File: src/rtl/product_accumulator.sv
// Saturating multiply-accumulate back end: sums a batch of COUNT unsigned
// products from the 2-bit multiplier and reports the total with a done pulse.
module product_accumulator #(
    parameter int ACC_WIDTH = 8,
    parameter int COUNT     = 4
) (
    input  logic                 clk,
    input  logic                 reset,
    input  logic                 start,
    input  logic                 in_valid,
    input  logic [3:0]           prod,
    output logic                 in_ready,
    output logic [ACC_WIDTH-1:0] sum,
    output logic [7:0]           count,
    output logic                 busy,
    output logic                 done,
    output logic                 overflow
);

    typedef enum logic [1:0] {
        IDLE = 2'd0,
        ACC  = 2'd1,
        DONE = 2'd2
    } state_t;

    state_t               state_q, state_d;
    logic [ACC_WIDTH-1:0] sum_q, sum_d;
    logic [7:0]           count_q, count_d;
    logic                 overflow_q, overflow_d;
    logic [ACC_WIDTH:0]   sum_ext;
    logic [7:0]           count_inc;

    always_ff @(posedge clk) begin
        if (reset) begin
            state_q    <= IDLE;
            sum_q      <= '0;
            count_q    <= '0;
            overflow_q <= 1'b0;
        end else begin
            state_q    <= state_d;
            sum_q      <= sum_d;
            count_q    <= count_d;
            overflow_q <= overflow_d;
        end
    end

    // One extra bit on the adder exposes the carry used for saturation.
    always_comb begin
        sum_ext    = {1'b0, sum_q} + {{(ACC_WIDTH - 3){1'b0}}, prod};
        count_inc  = count_q + 8'd1;
        state_d    = state_q;
        sum_d      = sum_q;
        count_d    = count_q;
        overflow_d = overflow_q;
        case (state_q)
            IDLE: begin
                if (start) begin
                    state_d    = ACC;
                    sum_d      = '0;
                    count_d    = '0;
                    overflow_d = 1'b0;
                end
            end
            ACC: begin
                if (in_valid) begin
                    count_d = count_inc;
                    if (sum_ext[ACC_WIDTH]) begin
                        sum_d      = '1;
                        overflow_d = 1'b1;
                    end else begin
                        sum_d = sum_ext[ACC_WIDTH-1:0];
                    end
                    if (count_inc == 8'(COUNT)) begin
                        state_d = DONE;
                    end
                end
            end
            DONE: begin
                state_d = IDLE;
            end
            default: begin
                state_d = IDLE;
            end
        endcase
    end

    assign in_ready = (state_q == ACC);
    assign busy     = (state_q != IDLE);
    assign done     = (state_q == DONE);
    assign sum      = sum_q;
    assign count    = count_q;
    assign overflow = overflow_q;

endmodule

File: config.mk
export PLATFORM = asap7
export DESIGN_NAME = product_accumulator
export DESIGN_NICKNAME = d
export VERILOG_FILES = /design/src/rtl/product_accumulator.sv
export SDC_FILE = /design/constraint.sdc
export NUM_CORES = 1
export LEC_CHECK = 0
export BUFFER_PORTS_ARGS = -buffer_cell BUFx2_ASAP7_75t_R
export CORE_MARGIN = 1
export CORE_UTILIZATION = 50
export CORNER = BC
export DETAILED_ROUTE_END_ITERATION = 12
export GPL_TIMING_DRIVEN = 0
export PLACE_DENSITY = 0.78
export SYNTH_ARGS = -nofsm -noshare
export SYNTH_HDL_FRONTEND = slang
export SYNTH_SLANG_ARGS = --single-unit
export TNS_END_PERCENT = 100
File: constraint.sdc
# times in ps, capacitances in fF
create_clock -name clk -period 510 [get_ports clk]
set_clock_uncertainty 20 [all_clocks]
set_input_delay 76.5 -clock clk [delete_from_list [all_inputs] [get_ports clk]]
set_output_delay 76.5 -clock clk [all_outputs]
set_load 1 [all_outputs]
* Yosys cells after proc, flatten, opt, wreduce, memory -nomap -nowiden *
Index checks and enable logic that the tools add are counted.

storage, ports and cells
  bits in registers = 19
  bits of input ports = 8
  output and inout bits = 20
  logic and storage cells = 33

cells by class
  add/sub/neg operators = 2
  eq/ne operators = 7
  mux-type cells = 14
  reductions and logical operators = 6

operators with widths
  cell                                                                     number
  8-bit two-way mux                                                        4
  8-bit case mux with 2 select lines                                       2
  8-bit by 4-bit adder with 9-bit output                                   1
  8-bit by 1-bit adder with 8-bit output, second input constant            1
  8-bit by 3-bit == test with 1-bit output, second input constant          1
  2-bit two-way mux                                                        3
  3-bit AND reduction                                                      2
  2-bit by 1-bit inequality test with 1-bit output, second input constant  2
  2-bit inequality test, second input constant                             2
  2-bit case mux with 2 select lines                                       1
  4-bit AND reduction                                                      1
  2-bit nonzero test                                                       2
  1-bit two-way mux                                                        3
  2-bit by 1-bit == test with 1-bit output, second input constant          1
  2-bit == test, second input constant                                     1
  2-bit zero test                                                          1
  1-bit case mux with 2 select lines                                       1

* Logic depth before layout (Yosys ltp) *
Gate-level depths: netlist (run 1).

  word-level depth = 5
  mapped depth = 8
  depth with buffers taken out = 8

* Worst setup path before layout (run 1) *
Ideal clock, no wire load.

  path type = input to register
  from = input port prod[1]
  to = register sum_q[5] (netlist: sum[5])
  setup time = 15.1 ps
  arrival = 212.6 ps
  required time = 474.9 ps
  slack = 262.3 ps
  cell stages on the path = 7
  buffers on the path = 0
  cell sequence = INVx1 FAx1 NOR2x1 AO221x1 AOI21x1 AO32x1 OA31x2

between the ends
  word-level cells in the longest chain between the ends = 4

ends and longest elaborated chain
  element                                 RTL line  text
  start, declared                         11        input logic [3:0] prod,
  8-bit by 4-bit adder with 9-bit output  49        sum_ext = {1'b0, sum_q} + {{(ACC_WIDTH - 3){1'b0}}, prod};
  8-bit two-way mux                       67        if (sum_ext[ACC_WIDTH]) begin
  8-bit two-way mux                       65        if (in_valid) begin
  8-bit case mux with 2 select lines      55        case (state_q)
  end signal, assigned                    41        sum_q <= sum_d;
  end, declared                           27        logic [ACC_WIDTH-1:0] sum_q, sum_d;

Every way passes these cells. The select of a mux whose other input is x is not followed.
A chain may end at the register's enable or synchronous reset.

* Worst setup path in the final report (run 1) *
  from = register state_q[0]
  to = output port in_ready

between the ends
  word-level cells in the longest chain between the ends = 1

ends and longest elaborated chain
  element                                   RTL line  text
  start, declared                           26        state_t state_q, state_d;
  start signal, assigned                    40        state_q <= state_d;
  2-bit by 1-bit == test with 1-bit output  87        assign in_ready = (state_q == ACC);
  end, declared                             12        output logic in_ready,

Every way passes these cells.

==> results of run 1 <==
[area by class of cell]
class / count / share of cell area (%)
multi-input combinational: 102 / 51.2
buffer: 6 / 2.75
inverter: 23 / 4.84
clock buffer: 4 / 1.34
tap: 44 / 5.91
sequential: 19 / 25.5
timing repair buffer: 25 / 8.39
[cell families after synthesis]
kind of cell	after synthesis
compound gates	48
xor+xnor	6
fa+ha+maj	1
buf+inv	29
flops	19
simple gates	47
[final timing paths]
path                                 from               endpoint  slack (ps)  cells past startpoint
setup reg to reg      sum[0]$_SDFFE_PP0P_    sum[5]$_SDFFE_PP0P_         279                      8
setup / recovery  state_q[0]$_SDFFE_PP0P_               in_ready         270                      4
hold / removal      overflow$_SDFFE_PP0P_  overflow$_SDFFE_PP0P_          27                      2
hold reg to reg     overflow$_SDFFE_PP0P_  overflow$_SDFFE_PP0P_          27                      2
[cell usage in the layout, fill, tap and decap left out, types with 2 or more instances in the layout]
master    netlist  routed
BUFx2           3      32
INVx1          21      21
DFFHQNx1       19      19
NAND2x1        11      11
OA21x2         11      11
AND2x2          9       9
AO21x1          9       9
AOI21x1         9       9
OA211x2         7       7
XNOR2x2         6       6
AND3x1          5       5
NOR2x1          5       5
OR3x1           4       4
AND4x1          3       3
OR4x1           3       3
OAI21x1         3       3
AO32x1          3       3
BUFx6f          2       2
AND2x4          2       2
AO221x1         2       2
NOR3x1          2       2
OA31x2          2       2
[per-layer routing]
layer  routed length (um)  GRT usage, %  share of wire, %
M6                      0             0                 0
M4                     22          1.45               6.2
M2                    124          13.1                35
M3                    190          16.4                54
M7                      0             0                 0
M5                     16          2.97               4.5
[registers in the layout, indices dropped and copies added, names as in the netlist]
name	cells
overflow	1
sum	8
count	8
state_q	2
[metrics by stage]
stage / instances / cell area (um2)
floorplan: 150 / 18.3
global placement: 219 / 21.4
detailed placement: 219 / 21.4
CTS: 223 / 21.7
global route: 223 / 21.7
finish: 223 / 21.7
[power groups by stage]
| stage | Combinational (uW) | Clock, uW | Sequential [uW] |
|---|---|---|---|
| 5_1_grt | 24.2 | 30.0 | 58.6 |
| 3_5_place_dp | 23.1 | 0 | 60.8 |
| 3_3_place_gp | 22.8 | 0 | 60.8 |
| 2_1_floorplan | 18.2 | 0 | 60.7 |
| 6_report | 23.1 | 28.3 | 58.5 |
| 4_1_cts | 23.2 | 28.6 | 58.5 |
[worst min-delay path, stage by stage (launching register included)]
cell and delay [ps]:
DFFHQNx1 37, INVx1 7, OA21x2 16
==> run metrics, run 1 <==
status=finished clean; cells after synthesis=150; antenna diode count=0; ys flop type=DFFHQNx1; worst setup margin=270 ps; compound-cell area share of the yosys netlist=29.7%; GPL Wtd Cong=0.471; # fillers=213; hold_ws=26.9 ps; drt drc=0; # hold bufs at CTS=0; worst-path maximum fanout=7; Initial DRC Count=29; total power draw=110 uW; Async S/R FF share, synth=0%; first-pass GRT wire length=604 um; Worst setup SP type=register; normalized max-slew margin=between 80% and 90%; synth top area cells=DFFHQNx1 30%, OA21x2 6.1%, AOI21x1 5.7%; Fmax=~4.2 GHz; Clock Power Share=25.7%; P_sw=between 30 and 40 uW; synthesized flop and latch total=19; Yosys top cell by area=DFFHQNx1; most instantiated cells after synthesis=21 x INVx1, 19 x DFFHQNx1, 11 x NAND2x1, 11 x OA21x2; cell area after synthesis=18.3 um2; CTS sink cnt=19; Finished Core Util=61.0%; Buffers on Ports=25; simple-gate share of the synthesized area=24.7%; min Tclk post-route=around 240 ps; Max clock buf depth=2; syn nets=about 160; Via density=6.31; Setup CP Type=reg -> out; Hold WC Path Type=reg -> reg; Routed Antenna Nets=0; Pins Over Slew Limit=0; delay-heaviest family, CP=buffers and inverters; CTS tree=done; Multi-input gate area=between 10 and 15 um2; root buffer cell=BUFx2; Skew-Pair Late Insertion Delay=33 ps; wire per inst=1.58 um; Worst EP arrival=144 ps; Max-cap violations=0; Rows=22; grt ovf=0; final WL=353 um; buffer count from post-CTS setup fixing=0; Ports=28; total number of vias=1,407; Int Pwr=about 80 uW; Seq/Total Area, Yosys=30.3%; Yosys top cell area share=30.3%; unrepaired setup endpoints after global routing=false; Power Density=5060 nW/um2; Die Area=roughly 65 um2; Buf/Inv on CP=3; share of cells above drive strength 1=42.5%; LEAKAGE=about 0.014 uW; setup tns final=0 ps; Final setup viols=0; Synth Area per Inst=around 0.12 um2; max incr delay on CP=42 ps; vias in the first global route=1,448; CP endpoint kind=output port; count leader, synth=INVx1; Setup WS pre-CTS=235 ps; Reg area=5.54 um2; xor and xnor area share after synthesis=5.25%; Reg clk slew, reported paths=between 20 and 25 ps; Pre-antenna DRT Iters=2; sequential power share=53.2%; core box area=35.6 um2; nets=approximately 190; Tcrit/Tclk final=about 47%; CTS buffer count=3; adder-cell share of the synthesized area=1.11%; Crit-path slowest cell=DFFHQNx1; post_cts resized=0; synthesis-to-layout area growth=18.6%; peak supply drop=1.38 mV; GRT Resource Usage Total=7.04%; Sw Ratio=around 28%; Comb power frac=21.0%; Die Ht=between 8 and 9 um; Starting Density=51.4%; htree depth=1; Worst Tran Pin Value=55.8 ps; final hold vios=0; largest family of logic cells by synthesized area=compound AO/OA/AOI/OAI gates; post-synth cell types=31; Critical Path RT=just over 400 ps; Die Wd=8.05 um; cells along the critical path=BUFx6f, INVx1, AND2x2, BUFx2; Synth Warn #=1; largest net degree at the start of global routing=11; HPWL Detailed=289 um
Power figures use the tool's default switching activity.
==> run 2, diff against run 1 <==
--- a/config.mk
+++ b/config.mk
@@ -5,6 +5,7 @@
 export SDC_FILE = /design/constraint.sdc
 export NUM_CORES = 1
 export LEC_CHECK = 0
+export ABC_AREA = 1
 export BUFFER_PORTS_ARGS = -buffer_cell BUFx2_ASAP7_75t_R
 export CORE_MARGIN = 1
 export CORE_UTILIZATION = 50
==> constraint.sdc (replaced) <==
# times in ps, capacitances in fF
create_clock -name clk -period 250 [get_ports clk]
set_clock_uncertainty 20 [all_clocks]
set_input_delay 37.5 -clock clk [delete_from_list [all_inputs] [get_ports clk]]
set_output_delay 37.5 -clock clk [all_outputs]
set_load 1 [all_outputs]
==> run metrics, run 2 <==
status=finished clean; CTS buffer count=3; final WL=just over 300 um; final hold vios=0; Pre-antenna DRT Iters=2; Final setup viols=0; Routed Antenna Nets=0; Starting Density=52.1%; drt drc=0; most common cell after layout, fill and taps aside=BUFx2; Pins Over Slew Limit=0; WL M2=between 100 and 150 um; cells along the critical path=INVx4, AND3x4, BUFx12f, INVx6, NAND2x2, NAND3x2, OR2x2, XOR2x2, NOR2x2; CTS sink cnt=19; Skew-Pair Late Insertion Delay=about 34 ps; CTS tree=done; Synth Warn #=1; DR WL M3=between 150 and 200 um; root buffer cell=BUFx2; Tcrit/Tclk final=around 90%; GPL Wtd Cong=0.464; CP endpoint kind=register; Hold WC Path Type=in -> reg; R2R setup slack=24 ps; core box area=36.2 um2; grt ovf=0; Cells after DPL=222; nets=193; synthesis-to-layout area growth=19.6%; Die Ht=8.15 um; Via density=5.58; Max-cap violations=0; LEAKAGE=0.0144 uW; Worst setup SP type=register; Fmax=4.43 GHz; Yosys top cell area share=29.3%; worst-path maximum fanout=9; Buf/Inv on CP=3; delay-heaviest family, CP=simple AND/OR/NAND/NOR gates; wire per inst=1.34 um; Die Area=66.3 um2; antenna diode count=0; HPWL Detailed=256 um; min Tclk post-route=between 200 and 250 ps; Async S/R FF share, synth=0%; Power Density=~12,000 nW/um2; syn nets=roughly 160; Reg clk slew, reported paths=~25 ps; post-synth cell types=31; normalized max-slew margin=82.2%; Critical Path RT=258 ps; total number of vias=1,267; Yosys top cell by area=DFFHQNx1; vias in the first global route=1,298; first-pass GRT wire length=531 um; Seq/Total Area, Yosys=around 29%; largest net degree at the start of global routing=12; cells after synthesis=152; Ports=28; Max clock buf depth=2; Initial DRC Count=11; fin cells=227; Rows=22; count leader, synth=NAND2x1; peak supply drop=4.02 mV; buffer count from post-CTS setup fixing=0; unrepaired setup endpoints after global routing=false; Buffers on Ports=26; synthesized flop and latch total=19; Setup CP Type=reg -> reg; commonest non-fill, non-tap cells in the layout=32 x BUFx2, 23 x NAND2x1, 22 x INVx1; Die Wd=8.15 um; ys flop type=DFFHQNx1; Worst Tran Pin Value=56.9 ps; post_cts resized=0; cell area after synthesis=18.9 um2; synth top area cells=DFFHQNx1 29%, NAND2x1 11%, AOI21x1 8.0%; Worst EP arrival=around 230 ps; share of cells above drive strength 1=36.1%; Synth Area per Inst=roughly 0.12 um2; WL M4=18 um; Crit-path slowest cell=DFFHQNx1; setup tns final=0 ps; GRT Resource Usage Total=6.06%; most instantiated cells after synthesis=23 x NAND2x1, 22 x INVx1, 19 x DFFHQNx1; htree depth=1; max incr delay on CP=57 ps; Finished Core Util=around 62%; # hold bufs at CTS=1
-- run 2: cell count changes after synthesis, moves of 5 or more --
cell | previous run | this run
AO21x1 | 9 | 4
NAND2x1 | 11 | 23
OA21x2 | 11 | 2
XOR2x2 | 0 | 5
OAI21x1 | 3 | 11
OA211x2 | 7 | 1
NOR2x1 | 5 | 12
-- run 2: worst paths after layout --
path	from	endpoint	cells after the start
max	state_q[0]$_SDFFE_PP0P_	count[4]$_SDFFE_PP0P_	9
min	start	state_q[0]$_SDFFE_PP0P_	3
max reg2reg	state_q[0]$_SDFFE_PP0P_	count[4]$_SDFFE_PP0P_	9
min reg2reg	overflow$_SDFFE_PP0P_	overflow$_SDFFE_PP0P_	1
-- run 2: metal layers --
metal  share of wire, %  global-route usage (%)  vias up
M1                    -                       -      534
M2                   38                    12.0      668
M3                   53                    13.6       47
M4                  5.9                    1.98       18
M5                  3.6                    1.69        0
M6                    0                       0        0
M7                    0                       0        -
-- run 2: final cells by class --
| type | count | area, um2 |
|---|---|---|
| Tap cell | 44 | 1.28 |
| Inverter | 28 | 1.43 |
| Buffer | 4 | 0.671 |
| Fill cell | 219 | 13.7 |
| Sequential cell | 19 | 5.54 |
| Multi-Input combinational cell | 101 | 11.2 |
| Timing Repair Buffer | 27 | 1.97 |
| Clock buffer | 4 | 0.452 |
-- run 2: worst register-to-register path, delay by kind of cell (launching register included) --
family | cells | stage delay [ps]
XOR/XNOR | 1 | 22
AND/OR/NAND/NOR | 5 | 83
buffers and inverters | 3 | 39
flip-flops | 1 | 57
-- run 2: per-stage QoR --
step           total power [uW]  hold WS, ps  area (um2)  setup WS [ps]
6_report                    269         3.56        22.6           24.3
5_1_grt                     277         3.16        22.6           18.7
4_1_cts                     271         3.18        22.6           25.2
3_5_place_dp                194         19.1        22.1           21.5
3_3_place_gp                193         17.0        22.1           23.0
2_1_floorplan               181         15.3        18.9           32.0
-- run 2: logic make-up after synthesis --
logic type,share of synthesized area (%)
adder cells (fa/ha/maj),1.08
flip-flops,29.3
AND/OR/NAND/NOR,31.9
AO/OA/AOI/OAI,19.8
buffers and inverters,11.1
XOR/XNOR,6.80
-- run 2: power by group --
part | leakage, uW | total (uW) | switching, uW | internal (uW)
clock network | 0.000359 | 80.3 | 36.9 | 43.3
registers | 0.00312 | 124 | 4.52 | 119
logic | 0.0109 | 64.9 | 36.4 | 28.5
total | 0.0144 | 269 | 77.9 | 191
==> run 3, diff against run 2 <==
--- a/config.mk
+++ b/config.mk
@@ -6,13 +6,16 @@
 export NUM_CORES = 1
 export LEC_CHECK = 0
 export ABC_AREA = 1
-export BUFFER_PORTS_ARGS = -buffer_cell BUFx2_ASAP7_75t_R
+export BUFFER_PORTS_ARGS = -buffer_cell BUFx4_ASAP7_75t_R
+export CELL_PAD_IN_SITES_DETAIL_PLACEMENT = 1
+export CELL_PAD_IN_SITES_GLOBAL_PLACEMENT = 2
 export CORE_MARGIN = 1
-export CORE_UTILIZATION = 50
+export CORE_UTILIZATION = 35
 export CORNER = BC
 export DETAILED_ROUTE_END_ITERATION = 12
 export GPL_TIMING_DRIVEN = 0
-export PLACE_DENSITY = 0.78
+export PLACE_DENSITY = 0.84
+export SKIP_CTS_REPAIR_TIMING = 1
 export SYNTH_ARGS = -nofsm -noshare
 export SYNTH_HDL_FRONTEND = slang
 export SYNTH_SLANG_ARGS = --single-unit
==> run metrics, run 3 (same netlist as run 2, synthesis figures left out) <==
status=finished clean; htree depth=1; antenna diode count=0; R2R setup slack=~22 ps; Die Area=87.3 um2; drt drc=0; Initial DRC Count=10; setup tns final=0 ps; min Tclk post-route=228 ps; GRT Resource Usage Total=under 10%; Buffers on Ports=26; Via density=5.37; Pins Over Slew Limit=0; WL M2=150 um; HPWL Detailed=299 um; Worst EP arrival=between 200 and 250 ps; Max clock buf depth=2; Reg clk slew, reported paths=26 ps; Pre-antenna DRT Iters=3; Hold WC Path Type=in -> reg; Crit-path slowest cell=DFFHQNx1; final WL=approximately 360 um; total power draw=277 uW; normalized max-slew margin=82.6%; Ports=28; Tcrit/Tclk final=91.4%; cells along the critical path=INVx4, AND3x4, BUFx12f, INVx6, NAND2x2, NAND3x2, OR2x2, XOR2x2, NOR2x2; total number of vias=1,262; CTS sink cnt=19; Setup CP Type=reg -> reg; Final setup viols=0; Power Density=11,700 nW/um2; nets=roughly 190; worst-path maximum fanout=9; first-pass GRT wire length=583 um; root buffer cell=BUFx2; Worst setup startpoint=state_q[0]$_SDFFE_PP0P_; GPL Wtd Cong=0.496; FF-to-FF Start=state_q[0]$_SDFFE_PP0P_; Die Wd=9.34 um; Reg area=roughly 5.5 um2; grt ovf=0; final hold vios=0; fin cells=~240; WL M4=15 um; unrepaired setup endpoints after global routing=false; LEAKAGE=~0.015 uW; CTS tree=done; CTS buffer count=3; synthesis-to-layout area growth=24.9%; Fmax=around 4.4 GHz; Critical Path RT=258 ps; Worst setup SP type=register; Hold Startpoint=start; Multi-input gate area=~11 um2; Rows=26; Starting Density=~37%; commonest non-fill, non-tap cells in the layout=26 x BUFx4, 23 x NAND2x1, 22 x INVx1; DR WL M3=176 um; Die Ht=a little over 9 um; Skew-Pair Late Insertion Delay=between 30 and 40 ps; core box area=approximately 50 um2; Max-cap violations=0; Cells after DPL=230; Worst Tran Pin Value=55.7 ps; CP endpoint kind=register; most common cell after layout, fill and taps aside=BUFx4; peak supply drop=around 2.4 mV; max incr delay on CP=57 ps; share of cells above drive strength 1=36.1%; vias in the first global route=1,315; Routed Antenna Nets=0; largest net degree at the start of global routing=12; # fillers=365; Buf/Inv on CP=3; delay-heaviest family, CP=simple AND/OR/NAND/NOR gates; wire per inst=1.52 um
-- run 3: report_power, final --
group          switching (uW)  total [uW]  internal (uW)
logic                    36.8        69.4           32.6
clock network            40.2        83.7           43.4
registers                4.48         124            119
total                    81.5         277            195
-- run 3: worst paths after layout --
kind                                  end  depth (start not counted)
setup reg to reg    count[4]$_SDFFE_PP0P_                          9
hold / removal    state_q[0]$_SDFFE_PP0P_                          3
hold reg to reg     overflow$_SDFFE_PP0P_                          1
setup / recovery    count[4]$_SDFFE_PP0P_                          9
-- run 3: worst min-delay path, cell delays in order --
cell and delay (ps):
BUFx4 17, NAND2x2 11, AOI21x1 8
-- run 3: area by class of cell --
type                    count  area share [%]
multi-input cells         101            47.7
plain buffers               4            2.84
repair buffers             27            11.6
inverters                  28            6.06
flip-flops and latches     19            23.5
clock buffers               4            1.92
well taps                  52            6.43
-- run 3: layer usage --
layer,global-route usage (%),up-vias,share of wire [%]
M5,1.96,0,4.2
M1,-,534,-
M4,1.45,15,4.2
M3,10.8,32,49
M7,0,-,0
M2,11.0,681,42
M6,0,0,0
-- run 3: metrics by stage --
| step | util [%] | area [um2] | worst slack, ps | hold WS [ps] |
|---|---|---|---|---|
| final | 46.1 | 23.6 | 21.5 | 7.12 |
| after global routing | 46.1 | 23.6 | 16.7 | 8.03 |
| after CTS | 45.9 | 23.5 | 23.1 | -2.05 |
| after detailed placement | 45.0 | 23.1 | 20.6 | 17.1 |
| after global placement | 45.0 | 23.1 | 22.6 | 17.0 |
| after floorplan | - | 18.9 | 32.0 | 15.3 |
